This run uses the ASAP7 PDK with modified .lib files. The gates' delay, capacitance and power values were changed, so the results differ from those of the original ASAP7. The other PDK files (.lef, .gds, wire RC) are unchanged.

**config.mk**
```make
export PLATFORM = asap7
export DESIGN_NAME = bus_write_regbank
export DESIGN_NICKNAME = d
export VERILOG_FILES = /design/src/rtl/bus_write_regbank.sv
export SDC_FILE = /design/constraint.sdc
export NUM_CORES = 1
export LEC_CHECK = 0
export BC_NLDM_LIB_FILES = /design/modified/asap7sc7p5t_AO_RVT_FF_nldm_211120.lib /design/modified/asap7sc7p5t_INVBUF_RVT_FF_nldm_220122.lib /design/modified/asap7sc7p5t_OA_RVT_FF_nldm_211120.lib /design/modified/asap7sc7p5t_SIMPLE_RVT_FF_nldm_211120.lib /design/modified/asap7sc7p5t_SEQ_RVT_FF_nldm_220123.lib
export BUFFER_PORTS_ARGS = -buffer_cell BUFx4_ASAP7_75t_R
export CORE_UTILIZATION = 45
export CORNER = BC
export DETAILED_ROUTE_END_ITERATION = 10
export GPL_TIMING_DRIVEN = 0
export PLACE_DENSITY = 0.79
export SYNTH_ARGS = -nofsm -noshare
export SYNTH_HDL_FRONTEND = slang
export SYNTH_SLANG_ARGS = --single-unit
```
**constraint.sdc**
```tcl
# times in ps, capacitances in fF
create_clock -name clk -period 90 [get_ports clk]
set_input_delay 9 -clock clk [delete_from_list [all_inputs] [get_ports clk]]
set_output_delay 9 -clock clk [all_outputs]
set_load 1 [all_outputs]
```
**src/rtl/bus_write_regbank.sv**
```systemverilog
// Write-side register bank on the 16-bit internal bus: fourteen architectural registers loaded by select code.
// Optional in-place increment path enabled by defining REG_INC_EN.
module bus_write_regbank #(
   parameter int DATA_W   = 16,
   parameter int NARROW_W = 8
) (
   input  logic                clk,
   input  logic                rst,
   input  logic [3:0]          WTB_sel,
   input  logic                WTB_en,
   input  logic [DATA_W-1:0]   datain,
   input  logic [3:0]          INC_sel,
   input  logic                INC_en,
   output logic [NARROW_W-1:0] reg_N,
   output logic [NARROW_W-1:0] reg_M,
   output logic [NARROW_W-1:0] reg_P,
   output logic [NARROW_W-1:0] reg_ROW,
   output logic [NARROW_W-1:0] reg_COL,
   output logic [NARROW_W-1:0] reg_CURR,
   output logic [DATA_W-1:0]   reg_R1,
   output logic [DATA_W-1:0]   reg_SUM,
   output logic [DATA_W-1:0]   reg_STA,
   output logic [DATA_W-1:0]   reg_STB,
   output logic [DATA_W-1:0]   reg_STC,
   output logic [DATA_W-1:0]   reg_A,
   output logic [DATA_W-1:0]   reg_B,
   output logic [DATA_W-1:0]   reg_R,
   output logic                wr_ack,
   output logic                inc_wrap
);

   localparam int NN = 6;
   localparam int NW = 8;
   // Select codes owned by each storage slot; narrow and wide banks kept apart so no bit goes unused.
   localparam logic [3:0] N_CODE [NN] = '{4'd1, 4'd2, 4'd3, 4'd5, 4'd6, 4'd7};
   localparam logic [3:0] W_CODE [NW] = '{4'd4, 4'd8, 4'd9, 4'd10, 4'd11, 4'd12, 4'd13, 4'd14};

   logic [NARROW_W-1:0] nar_q [NN];
   logic [NARROW_W-1:0] nar_d [NN];
   logic [DATA_W-1:0]   wid_q [NW];
   logic [DATA_W-1:0]   wid_d [NW];
   logic                wr_ack_q, wr_ack_d;
   logic                inc_wrap_q, inc_wrap_d;
   logic                wr_ok, inc_ok;

   assign wr_ok = WTB_en && (WTB_sel != 4'd0) && (WTB_sel != 4'd15);

`ifdef REG_INC_EN
   assign inc_ok = INC_en && (INC_sel != 4'd0) && (INC_sel != 4'd15);
`else
   logic unused_inc;
   assign unused_inc = ^{INC_sel, INC_en};
   assign inc_ok     = 1'b0;
`endif

   // A write to the same register shadows the increment, so the wrap flag stays low then.
   always_comb begin
      wr_ack_d   = wr_ok;
      inc_wrap_d = 1'b0;
      for (int i = 0; i < NN; i++) begin
         nar_d[i] = nar_q[i];
         if (wr_ok && (WTB_sel == N_CODE[i])) begin
            nar_d[i] = datain[NARROW_W-1:0];
         end else if (inc_ok && (INC_sel == N_CODE[i])) begin
            nar_d[i]   = nar_q[i] + NARROW_W'(1);
            inc_wrap_d = &nar_q[i];
         end
      end
      for (int i = 0; i < NW; i++) begin
         wid_d[i] = wid_q[i];
         if (wr_ok && (WTB_sel == W_CODE[i])) begin
            wid_d[i] = datain;
         end else if (inc_ok && (INC_sel == W_CODE[i])) begin
            wid_d[i]   = wid_q[i] + DATA_W'(1);
            inc_wrap_d = &wid_q[i];
         end
      end
   end

   always_ff @(posedge clk) begin
      if (rst) begin
         for (int i = 0; i < NN; i++) nar_q[i] <= '0;
         for (int i = 0; i < NW; i++) wid_q[i] <= '0;
         wr_ack_q   <= 1'b0;
         inc_wrap_q <= 1'b0;
      end else begin
         for (int i = 0; i < NN; i++) nar_q[i] <= nar_d[i];
         for (int i = 0; i < NW; i++) wid_q[i] <= wid_d[i];
         wr_ack_q   <= wr_ack_d;
         inc_wrap_q <= inc_wrap_d;
      end
   end

   assign reg_N    = nar_q[0];
   assign reg_M    = nar_q[1];
   assign reg_P    = nar_q[2];
   assign reg_ROW  = nar_q[3];
   assign reg_COL  = nar_q[4];
   assign reg_CURR = nar_q[5];
   assign reg_R1   = wid_q[0];
   assign reg_SUM  = wid_q[1];
   assign reg_STA  = wid_q[2];
   assign reg_STB  = wid_q[3];
   assign reg_STC  = wid_q[4];
   assign reg_A    = wid_q[5];
   assign reg_B    = wid_q[6];
   assign reg_R    = wid_q[7];
   assign wr_ack   = wr_ack_q;
   assign inc_wrap = inc_wrap_q;

endmodule

```
**asap7_excerpts/config.mk**
```make
# From asap7/config.mk (excerpt)
# A value set with ?= is a default, which the design's own settings replace.
export DONT_USE_CELLS          = *x1p*_ASAP7* *xp*_ASAP7*
export DONT_USE_CELLS          += SDF* ICG*
export IO_PLACER_H             ?= M4
export IO_PLACER_V             ?= M5
export MIN_ROUTING_LAYER       ?= M2
export MIN_CLK_ROUTING_LAYER   ?= M4
export MAX_ROUTING_LAYER       ?= M7
```
**asap7_excerpts/tech.lef**
```lef
# From asap7/lef/asap7_tech_1x_201209.lef (excerpt)
LAYER M1
  TYPE ROUTING ;
  DIRECTION VERTICAL ;
  PITCH 0.036 ;
  WIDTH 0.018 ;
END M1
LAYER M2
  TYPE ROUTING ;
  DIRECTION HORIZONTAL ;
  WIDTH 0.018 ;
  PITCH 0.045 0.036 ;
END M2
LAYER M3
  TYPE ROUTING ;
  DIRECTION VERTICAL ;
  PITCH 0.036 ;
  WIDTH 0.018 ;
END M3
LAYER M4
  TYPE ROUTING ;
  DIRECTION HORIZONTAL ;
  PITCH 0.048 ;
  WIDTH 0.024 ;
END M4
LAYER M5
  TYPE ROUTING ;
  DIRECTION VERTICAL ;
  PITCH 0.048 ;
  WIDTH 0.024 ;
END M5
LAYER M6
  TYPE ROUTING ;
  DIRECTION HORIZONTAL ;
  PITCH 0.064 ;
  WIDTH 0.032 ;
END M6
LAYER M7
  TYPE ROUTING ;
  DIRECTION VERTICAL ;
  PITCH 0.064 ;
  WIDTH 0.032 ;
  TYPE ROUTING ;
  DIRECTION VERTICAL ;
END M7
# From asap7/lef/asap7sc7p5t_28_R_1x_220121a.lef (excerpt)
SITE asap7sc7p5t
  CLASS CORE ;
  SIZE 0.054 BY 0.270 ;
END asap7sc7p5t
```
**asap7_excerpts/setRC.tcl**
```tcl
# From asap7/setRC.tcl (excerpt)
# kohm/um and fF/um, for estimates until the routed wires are extracted.
set_layer_rc -layer M2 -resistance 4.62311E-02 -capacitance 1.84542E-01
set_layer_rc -layer M3 -resistance 3.63251E-02 -capacitance 1.53955E-01
set_layer_rc -layer M4 -resistance 2.03083E-02 -capacitance 1.89434E-01
set_layer_rc -layer M5 -resistance 1.93005E-02 -capacitance 1.71593E-01
set_layer_rc -layer M6 -resistance 1.18619E-02 -capacitance 1.76146E-01
set_layer_rc -layer M7 -resistance 1.25311E-02 -capacitance 1.47030E-01
set_wire_rc -signal -resistance 3.23151E-02 -capacitance 1.73323E-01
set_wire_rc -clock -resistance 5.13971E-02 -capacitance 1.44549E-01
```
**asap7_excerpts/modified/cells.lib**
```liberty
/* modified .lib: these are not the original PDK's values */
/* Excerpt of the modified library that the flow read. Cells: for some kinds of gate, the type with
   the most total area after synthesis. It also covers part of the worst setup path after synthesis.
   Some of that path's arcs have their delay table, with only the index points near the path's slews
   and loads. Where several tables fit an arc's edges, the slowest sets its delay; tables that set
   no delay on this path are left out. Further tables are examples, with their first few index
   points only. Units and nominal conditions, the same in each file, are given once. Everything else
   is left out. */
/* /design/modified/asap7sc7p5t_INVBUF_RVT_FF_nldm_220122.lib (modified) */
library (asap7sc7p5t_INVBUF_RVT_FF_nldm_211120) {
  delay_model : table_lookup;
  capacitive_load_unit (1,ff);
  leakage_power_unit : "1pW";
  time_unit : "1ps";
  voltage_unit : "1V";
  nom_voltage : 0.77;
  lu_table_template (delay_template_7x7_x1) {
    variable_1 : input_net_transition;
    variable_2 : total_output_net_capacitance;
  }
  cell (BUFx6f_ASAP7_75t_R) {
    area : 0.1458;
    leakage_power () {
      value : 206.135;
    }
    pin (Y) {
      direction : output;
      function : "A";
      timing () {
        related_pin : "A";
        timing_sense : positive_unate;
        timing_type : combinational;
        cell_rise (delay_template_7x7_x1) {
          index_1 ("5, 10, 20");
          index_2 ("2.88, 5.76, 11.52, 23.04");
          values ( \
            "8.83188, 10.1739, 12.4945, 16.7567", \
            "10.0766, 11.4118, 13.7123, 17.9727", \
            "12.0794, 13.4301, 15.7405, 20.0268" \
          );
        }
      }
    }
    pin (A) {
      direction : input;
      capacitance : 1.35982;
    }
  }
  cell (INVx1_ASAP7_75t_R) {
    area : 0.04374;
    leakage_power () {
      value : 21.8529;
    }
    pin (Y) {
      direction : output;
      function : "!A";
    }
    pin (A) {
      direction : input;
      capacitance : 0.642693;
    }
  }
  cell (INVx4_ASAP7_75t_R) {
    area : 0.08748;
    pin (Y) {
      direction : output;
      function : "!A";
      timing () {
        related_pin : "A";
        timing_sense : negative_unate;
        timing_type : combinational;
        cell_fall (delay_template_7x7_x1) {
          index_1 ("10, 20, 40");
          index_2 ("2.88, 5.76");
          values ( \
            "3.74433, 5.16821", \
            "4.70587, 6.56329", \
            "5.88815, 8.39738" \
          );
        }
      }
    }
    pin (A) {
      direction : input;
      capacitance : 2.4377;
    }
  }
}
/* /design/modified/asap7sc7p5t_OA_RVT_FF_nldm_211120.lib (modified) */
library (asap7sc7p5t_OA_RVT_FF_nldm_211120) {
  lu_table_template (delay_template_7x7_x1) {
    variable_1 : input_net_transition;
    variable_2 : total_output_net_capacitance;
  }
  power_lut_template (power_template_7x7_x1) {
    variable_1 : input_transition_time;
    variable_2 : total_output_net_capacitance;
  }
  cell (OA211x2_ASAP7_75t_R) {
    area : 0.11664;
    pin (Y) {
      direction : output;
      function : "(A1 * B * C) + (A2 * B * C)";
      timing () {
        related_pin : "B";
        timing_sense : positive_unate;
        timing_type : combinational;
        when : "(A1 * !A2 * C)";
        cell_rise (delay_template_7x7_x1) {
          index_1 ("5, 10");
          index_2 ("1.44, 2.88");
          values ( \
            "13.3902, 15.3155", \
            "14.0731, 15.9979" \
          );
        }
      }
    }
    pin (A1) {
      direction : input;
      capacitance : 0.508696;
    }
    pin (A2) {
      direction : input;
      capacitance : 0.536194;
    }
    pin (B) {
      direction : input;
      capacitance : 0.410796;
    }
    pin (C) {
      direction : input;
      capacitance : 0.420425;
    }
  }
  cell (OAI21x1_ASAP7_75t_R) {
    area : 0.11664;
    leakage_power () {
      value : 101.648;
    }
    pin (Y) {
      direction : output;
      function : "(!A1 * !A2) + (!B)";
      internal_power () {
        related_pin : "B";
        when : "(!A1 * A2)";
        rise_power (power_template_7x7_x1) {
          index_1 ("5, 10, 20");
          index_2 ("0.72, 1.44, 2.88");
          values ( \
            "0.506614, 0.51641, 0.530034", \
            "0.494878, 0.500789, 0.513279", \
            "0.495018, 0.499504, 0.504178" \
          );
        }
      }
    }
    pin (A1) {
      direction : input;
      capacitance : 1.16486;
    }
    pin (A2) {
      direction : input;
      capacitance : 1.01418;
    }
    pin (B) {
      direction : input;
      capacitance : 1.29616;
    }
  }
}
/* /design/modified/asap7sc7p5t_SIMPLE_RVT_FF_nldm_211120.lib (modified) */
library (asap7sc7p5t_SIMPLE_RVT_FF_nldm_250407) {
  lu_table_template (delay_template_7x7) {
    variable_1 : input_net_transition;
    variable_2 : total_output_net_capacitance;
  }
  power_lut_template (power_template_7x7) {
    variable_1 : input_transition_time;
    variable_2 : total_output_net_capacitance;
  }
  cell (AND5x2_ASAP7_75t_R) {
    area : 0.2916;
    cell_leakage_power : 99.0607;
    leakage_power () {
      value : 99.0607;
    }
    pin (Y) {
      direction : output;
      function : "(A * B * C * D * E)";
      timing () {
        related_pin : "A";
        timing_sense : positive_unate;
        timing_type : combinational;
        cell_rise (delay_template_7x7) {
          index_1 ("5, 10, 20");
          index_2 ("5.76, 11.52");
          values ( \
            "18.0084, 23.6327", \
            "18.7402, 24.3751", \
            "20.2863, 25.9056" \
          );
        }
      }
    }
    pin (A) {
      direction : input;
      capacitance : 1.1301;
    }
    pin (B) {
      direction : input;
      capacitance : 1.08014;
    }
    pin (C) {
      direction : input;
      capacitance : 1.11321;
    }
    pin (D) {
      direction : input;
      capacitance : 1.07857;
    }
    pin (E) {
      direction : input;
      capacitance : 1.06638;
    }
  }
  cell (NAND2x1_ASAP7_75t_R) {
    area : 0.08748;
    cell_leakage_power : 51.8462;
    leakage_power () {
      value : 51.8462;
    }
    pin (Y) {
      direction : output;
      function : "(!A) + (!B)";
      timing () {
        related_pin : "B";
        timing_sense : negative_unate;
        timing_type : combinational;
        cell_rise (delay_template_7x7) {
          index_1 ("5, 10");
          index_2 ("0.72, 1.44");
          values ( \
            "6.10502, 8.14585", \
            "7.64779, 9.71806" \
          );
        }
      }
    }
    pin (A) {
      direction : input;
      capacitance : 1.02503;
    }
    pin (B) {
      direction : input;
      capacitance : 1.02652;
    }
  }
  cell (NOR2x1_ASAP7_75t_R) {
    area : 0.08748;
    cell_leakage_power : 56.8824;
    leakage_power () {
      value : 56.8824;
    }
    pin (Y) {
      direction : output;
      function : "(!A * !B)";
      timing () {
        related_pin : "A";
        timing_sense : negative_unate;
        timing_type : combinational;
        cell_rise (delay_template_7x7) {
          index_1 ("5, 10");
          index_2 ("0.72, 1.44, 2.88");
          values ( \
            "3.84408, 4.91434, 7.00762", \
            "4.53456, 5.63898, 7.74273" \
          );
        }
      }
    }
    pin (A) {
      direction : input;
      capacitance : 0.958707;
    }
    pin (B) {
      direction : input;
      capacitance : 0.971687;
    }
  }
  cell (OR3x1_ASAP7_75t_R) {
    area : 0.08748;
    cell_leakage_power : 85.1838;
    leakage_power () {
      value : 85.1838;
    }
    pin (Y) {
      direction : output;
      function : "(A) + (B) + (C)";
      internal_power () {
        related_pin : "C";
        rise_power (power_template_7x7) {
          index_1 ("5, 10, 20");
          index_2 ("0.72, 1.44");
          values ( \
            "0.396078, 0.409039", \
            "0.386217, 0.396524", \
            "0.376968, 0.386185" \
          );
        }
      }
    }
    pin (A) {
      direction : input;
      capacitance : 0.751749;
    }
    pin (B) {
      direction : input;
      capacitance : 0.705165;
    }
    pin (C) {
      direction : input;
      capacitance : 0.743208;
    }
  }
  cell (OR5x1_ASAP7_75t_R) {
    area : 0.11664;
    pin (Y) {
      direction : output;
      function : "(A) + (B) + (C) + (D) + (E)";
      timing () {
        related_pin : "E";
        timing_sense : positive_unate;
        timing_type : combinational;
        cell_fall (delay_template_7x7) {
          index_1 ("5, 10");
          index_2 ("0.72, 1.44");
          values ( \
            "17.6446, 19.4227", \
            "18.1126, 19.8862" \
          );
        }
      }
    }
    pin (A) {
      direction : input;
      capacitance : 0.652441;
    }
    pin (B) {
      direction : input;
      capacitance : 0.60085;
    }
    pin (C) {
      direction : input;
      capacitance : 0.598545;
    }
    pin (D) {
      direction : input;
      capacitance : 0.599012;
    }
    pin (E) {
      direction : input;
      capacitance : 0.645896;
    }
  }
  cell (TIELOx1_ASAP7_75t_R) {
    area : 0.04374;
    cell_leakage_power : 0.857512;
    leakage_power () {
      value : 0.857512;
    }
    pin (L) {
      direction : output;
      function : "0";
    }
  }
}
/* /design/modified/asap7sc7p5t_SEQ_RVT_FF_nldm_220123.lib (modified) */
library (asap7sc7p5t_SEQ_RVT_FF_nldm_220123) {
  lu_table_template (delay_template_7x7) {
    variable_1 : input_net_transition;
    variable_2 : total_output_net_capacitance;
  }
  power_lut_template (passive_power_template_7x1) {
    variable_1 : input_transition_time;
  }
  cell (DFFHQNx1_ASAP7_75t_R) {
    area : 0.2916;
    leakage_power () {
      value : 125.079;
    }
    pin (QN) {
      direction : output;
      function : "IQN";
      timing () {
        related_pin : "CLK";
        timing_sense : non_unate;
        timing_type : rising_edge;
        cell_rise (delay_template_7x7) {
          index_1 ("5, 10, 20");
          index_2 ("0.72, 1.44");
          values ( \
            "19.5778, 21.51", \
            "20.4901, 22.3992", \
            "21.9772, 23.9105" \
          );
        }
      }
    }
    pin (CLK) {
      direction : input;
      capacitance : 0.459369;
      internal_power () {
        when : "(!D * !QN)";
        fall_power (passive_power_template_7x1) {
          index_1 ("5, 10");
          values ( \
            "0.839429, 0.832653" \
          );
        }
      }
    }
    pin (D) {
      direction : input;
      capacitance : 0.546788;
    }
    ff (IQN,IQNN) {
      clocked_on : "CLK";
      next_state : "!D";
    }
  }
}
```
# results with the modified .lib
## After elaboration in Yosys (flattened, before gate mapping)

Memories as Yosys holds them, arrays and structs flattened.
Cells that the tools add are included.

| operators by class | value |
|---|---|
| eq/ne operators | 15 |
| muxes and demuxes | 31 |
| bitwise gates (word level) | 14 |
| reductions and logical operators | 17 |

Operators by type and width:

| kind | count |
|---|---|
| $mux W16 | 16 |
| $mux W8 | 12 |
| $eq A4 B4 Y1 const B | 7 |
| $eq A4 B3 Y1 const B | 4 |
| $logic_and A1 B1 Y1 | 16 |
| $or A1 B1 Y1 | 14 |
| $eq A4 B2 Y1 const B | 2 |
| $eq A4 B1 Y1 const B | 1 |
| $ne A4 B4 Y1 const B | 1 |
| $reduce_bool A4 Y1 | 1 |
| $mux W1 | 3 |

| word-level totals | value |
|---|---|
| bits in registers | 1 |
| RAM bits | 176 |
| output and inout bits | 178 |
| word-level logic and storage cells | 80 |
| memories | 2 |

Memories:

| memory | words | bits a word | read ports | clocked after memory_dff | write ports | RTL line | text |
|---|---|---|---|---|---|---|---|
| wid_q | 8 | 16 | 8 | 0 | 8 | 40 | `logic [DATA_W-1:0] wid_q [NW];` |
| nar_q | 6 | 8 | 6 | 0 | 6 | 38 | `logic [NARROW_W-1:0] nar_q [NN];` |

## Logic depth before layout (Yosys ltp)

| logic depth | value |
|---|---|
| depth in word-level cells | 6 |
| gate-level depth with buffers | 7 |
| depth with buffers taken out | 4 |

## Least setup slack after synthesis

No wires, ideal clock.

| timing path | value |
|---|---|
| kind | input port to flip-flop |
| from | in WTB_en |
| to | mem nar_q[0][5] |
| setup time | 8.6 ps |
| arrival | 85.1 ps |
| required time | 81.4 ps |
| setup slack | -3.8 ps |
| stages | 7 |
| buffers on the path | 3 |
| path through | BUFx6f -> INVx4 -> OR5x1 -> BUFx6f -> BUFx12f -> NAND2x1 -> OA211x2 |

RTL lines:

| element | RTL line | text |
|---|---|---|
| start, declared | 10 | `input logic WTB_en,` |
| end, declared | 38 |  |

## Cells and area after synthesis, for the excerpt's cell types

Cells by type:

| cell | count | area of all instances (sq um) |
|---|---|---|
| DFFHQNx1 | 177 | 51.613 |
| OAI21x1 | 96 | 11.197 |
| OA211x2 | 79 | 9.215 |
| OR3x1 | 97 | 8.486 |
| NAND2x1 | 96 | 8.398 |
| INVx1 | 182 | 7.961 |
| BUFx6f | 13 | 1.895 |
| AND5x2 | 2 | 0.583 |
| OR5x1 | 3 | 0.350 |
| NOR2x1 | 2 | 0.175 |
| INVx4 | 1 | 0.087 |
| TIELOx1 | 1 | 0.044 |
| types not in the excerpt (13) | 71 | 7.217 |
| total | 820 | 107.221 |

## Slew, load and delay along the worst setup path after synthesis

No wires, ideal clock.

| start of the path | value |
|---|---|
| kind | input port to flip-flop |
| arrival at the input port | 9.0 ps |

Arcs:

| cell | arc | transitions | slew at the input (ps) | fanout | output load (fF) | cell delay (ps) | arrival at the output (ps) |
|---|---|---|---|---|---|---|---|
| BUFx6f | A to Y | rise to rise | 0.0 | 10 | 10.44 | 10.8 | 19.8 |
| INVx4 | A to Y | rise to fall | 10.9 | 7 | 4.64 | 4.7 | 24.6 |
| OR5x1 | E to Y | fall to fall | 5.6 | 1 | 1.36 | 19.3 | 43.8 |
| BUFx6f | A to Y | fall to fall | 8.3 | 7 | 8.81 | 12.5 | 56.4 |
| BUFx12f | A to Y | fall to fall | 8.6 | 10 | 6.34 | 10.7 | 67.1 |
| NAND2x1 | B to Y | fall to rise | 5.3 | 1 | 0.41 | 5.3 | 72.4 |
| OA211x2 | B to Y | rise to rise | 8.5 | 1 | 0.55 | 12.7 | 85.1 |

| end of the path | value |
|---|---|
| arrival | 85.1 ps |
| required time | 81.4 ps |
| setup slack | -3.8 ps |

# results with the modified .lib
==> metrics.cfg <==
[run_status]
status = complete, but fails checks
violations = setup timing

[drt]
firstDrtPassIters = 4
drc = 0
wirelength_um = 2922
wl_per_cell_um = 2.155
ant_nets = 0
via_per_inst = 6.555
drt_iter0_markers = 214
via_count = 8889

[place]
place_ws_ps = -24.00
placedInstanceArea_um2 = 131.2
gp_congestion = 0.5456
io_buffers = 196
place_hpwl_um = 1874

[global_route]
grt_pass1_wl_um = 4312
grt_pass1_vias = 8086
grt_overflow = 0
grt_max_degree = 20
grtUsageTotal_pct = 11.25

[synthesis]
avgSynthCellArea_um2 = 0.1308
yosysWarningCount = 2
synthDistinctLibCells = 25
syn_nets = 848
synth-seq-area-share_pct = 48.14
syn_area_um2 = 107.2
netlist_instances = 820
ys_ff_latch = 177

[die]
io_pins = 206
fp-row-count = 56
core_area_um2 = 232.7
dieArea_um2 = 304.0
initial_core_util_pct = 46.08
dieWidth_um = 17.44
die_h_um = 17.44

[layout]
fin_area_um2 = 158.2
fillCellCount = 1051
antenna_cells = 0
area_growth_pct = 47.55
fin_nets = 1259
drive_gt1_share_pct = 47.75

[sta]
fin_tns_setup_ps = -1129
maxSlewHeadroom_pct = 74.65
finalCritPeriodShare_pct = 110.7
maxSlewViolCount = 0
fin_worst_skew_ps = 0
grt_setup_unrepaired = true
setup_violations = 177
finalCriticalPeriod_ps = 99.62
worst_slew_pin_slew_ps = 81.12
hold_violations = 0
setup_ws_ps = -9.617
max_freq_mhz = 10040

[critical_path]
crit_type = reg2out
worst_setup_path_end_kind = output port
arrival_ps = 91
required_ps = 81
crit_path_start_kind = flop
crit_path_max_fanout = 2

[hold_path]
hp-class = in2reg

[power_and_ir_drop]
peakVddDrop_uv = 24110
p_leak_uw = 0.1059
power_density_mw_per_mm2 = 43780

[cts]
cts_tree = built
htreeDepth = 4
max-clock-path-buffers = 2
clk_pin_slew_ps = 11
clock_latency_ps = 50
cts_root_buffer = BUFx4
cts_sinks = 177
cts_buffers = 17

[job]
maxCapViolations = 0

power by group:
group / internal, uW / switching [uW] / total [uW] / leakage [uW]
clock network: 1420 / 1280 / 2690 / 0.00380
registers: 3510 / 31.6 / 3540 / 0.0242
logic: 359 / 333 / 692 / 0.0779
total: 5290 / 1640 / 6930 / 0.106
stage by stage:
stage / power, uW / hold WS [ps] / util, % / std cells
3_3_place_gp: 4182 / 20.51 / 56.40 / 1128
3_5_place_dp: 4184 / 20.71 / 56.40 / 1128
5_1_grt: 7043 / 0.1304 / 67.99 / 1356
4_1_cts: 6901 / 0.1925 / 66.05 / 1308
6_report: 6926 / 2.166 / 67.99 / 1356
2_1_floorplan: 3971 / 16.97 / - / 820
state kept, by name, indices dropped and copies added (netlist names):
signal,count
wid_q,128
wr_ack,1
nar_q,48
cell families after synthesis:
family                 count (synthesis)  synth area share (%)
DFF                                  177                 48.14
and+or+nand+nor                      221                 18.89
buffers and inverters                246                 13.90
other                                  1               0.04079
AOI/OAI and AO/OA                    175                 19.04
layout by cell type, fill, tap and decap left out, types with 3 or more instances in the layout:
cell type	count
BUFx4	20
DFFHQNx1	177
AND4x1	5
NAND2x1	90
OAI21x1	96
INVx2	15
BUFx12f	8
BUFx10	16
NAND2x2	7
OR5x1	3
BUFx4f	167
BUFx3	166
BUFx2	70
CKINVDCx5p33	5
OR4x1	8
INVx1	168
OR3x1	97
OA211x2	79
INVx5	4
BUFx6f	24
synthesized netlist by cell type, drive strengths merged:
library cell / n / area, um^2
AND4: 5 / 0.5103
OA211: 79 / 9.215
OR3: 97 / 8.486
NAND2: 97 / 8.544
OR4: 9 / 0.9331
NOR2: 2 / 0.1750
OR2: 1 / 0.08748
TIELO: 1 / 0.04374
OAI21: 96 / 11.20
AND5: 4 / 0.8165
DFFHQN: 177 / 51.61
OR5: 5 / 0.6124
BUF: 62 / 6.794
INV: 184 / 8.106
AND3: 1 / 0.08748
path summary, 6_finish.rpt:
kind,startpoint,to,slack [ps],cells after the start
worst max register to register,wid_q[0][60],wid_q[0][60],14,5
worst min-delay path,datain[12],wid_q[0][76],2,4
worst max-delay path,wid_q[0][48],reg_STB[0],-10,2
worst min register to register,nar_q[0][27],nar_q[0][27],24,2
layout make-up:
class                      instances  area [um^2]  share of cell area, %
buffer                            62        7.173                  4.534
clock buffer                      18        3.805                  2.405
clock inverter                    14        3.499                  2.212
inverter                         184        8.325                  5.262
multi-input combinational        396        41.01                  25.92
sequential                       177        51.61                  32.62
tap                              112        3.266                  2.064
tie                                1      0.04374                0.02765
timing repair buffer             392        39.47                  24.95
worst max-delay path, stage by stage (launching register included):
cell and delay, ps:
DFFHQNx1 24, INVx1 6, BUFx4f 10
routing by layer:
| layer | GRT usage (%) | wire length [um] |
|---|---|---|
| M4 | 3.567 | 372 |
| M6 | 0 | 0 |
| M5 | 2.821 | 94 |
| M7 | 0 | 0 |
| M3 | 22.12 | 1401 |
| M2 | 26.43 | 1054 |
what timing repair did:
item | in CTS | in global routing
setup buffers | 104 | 46
endpoints found under the setup margin | 177 | 177
resized for setup | 189 | 16
hold endpoints to repair | 165 | 2
hold buffers | 44 | 2
No activity file was read; power rests on OpenSTA's default activity.
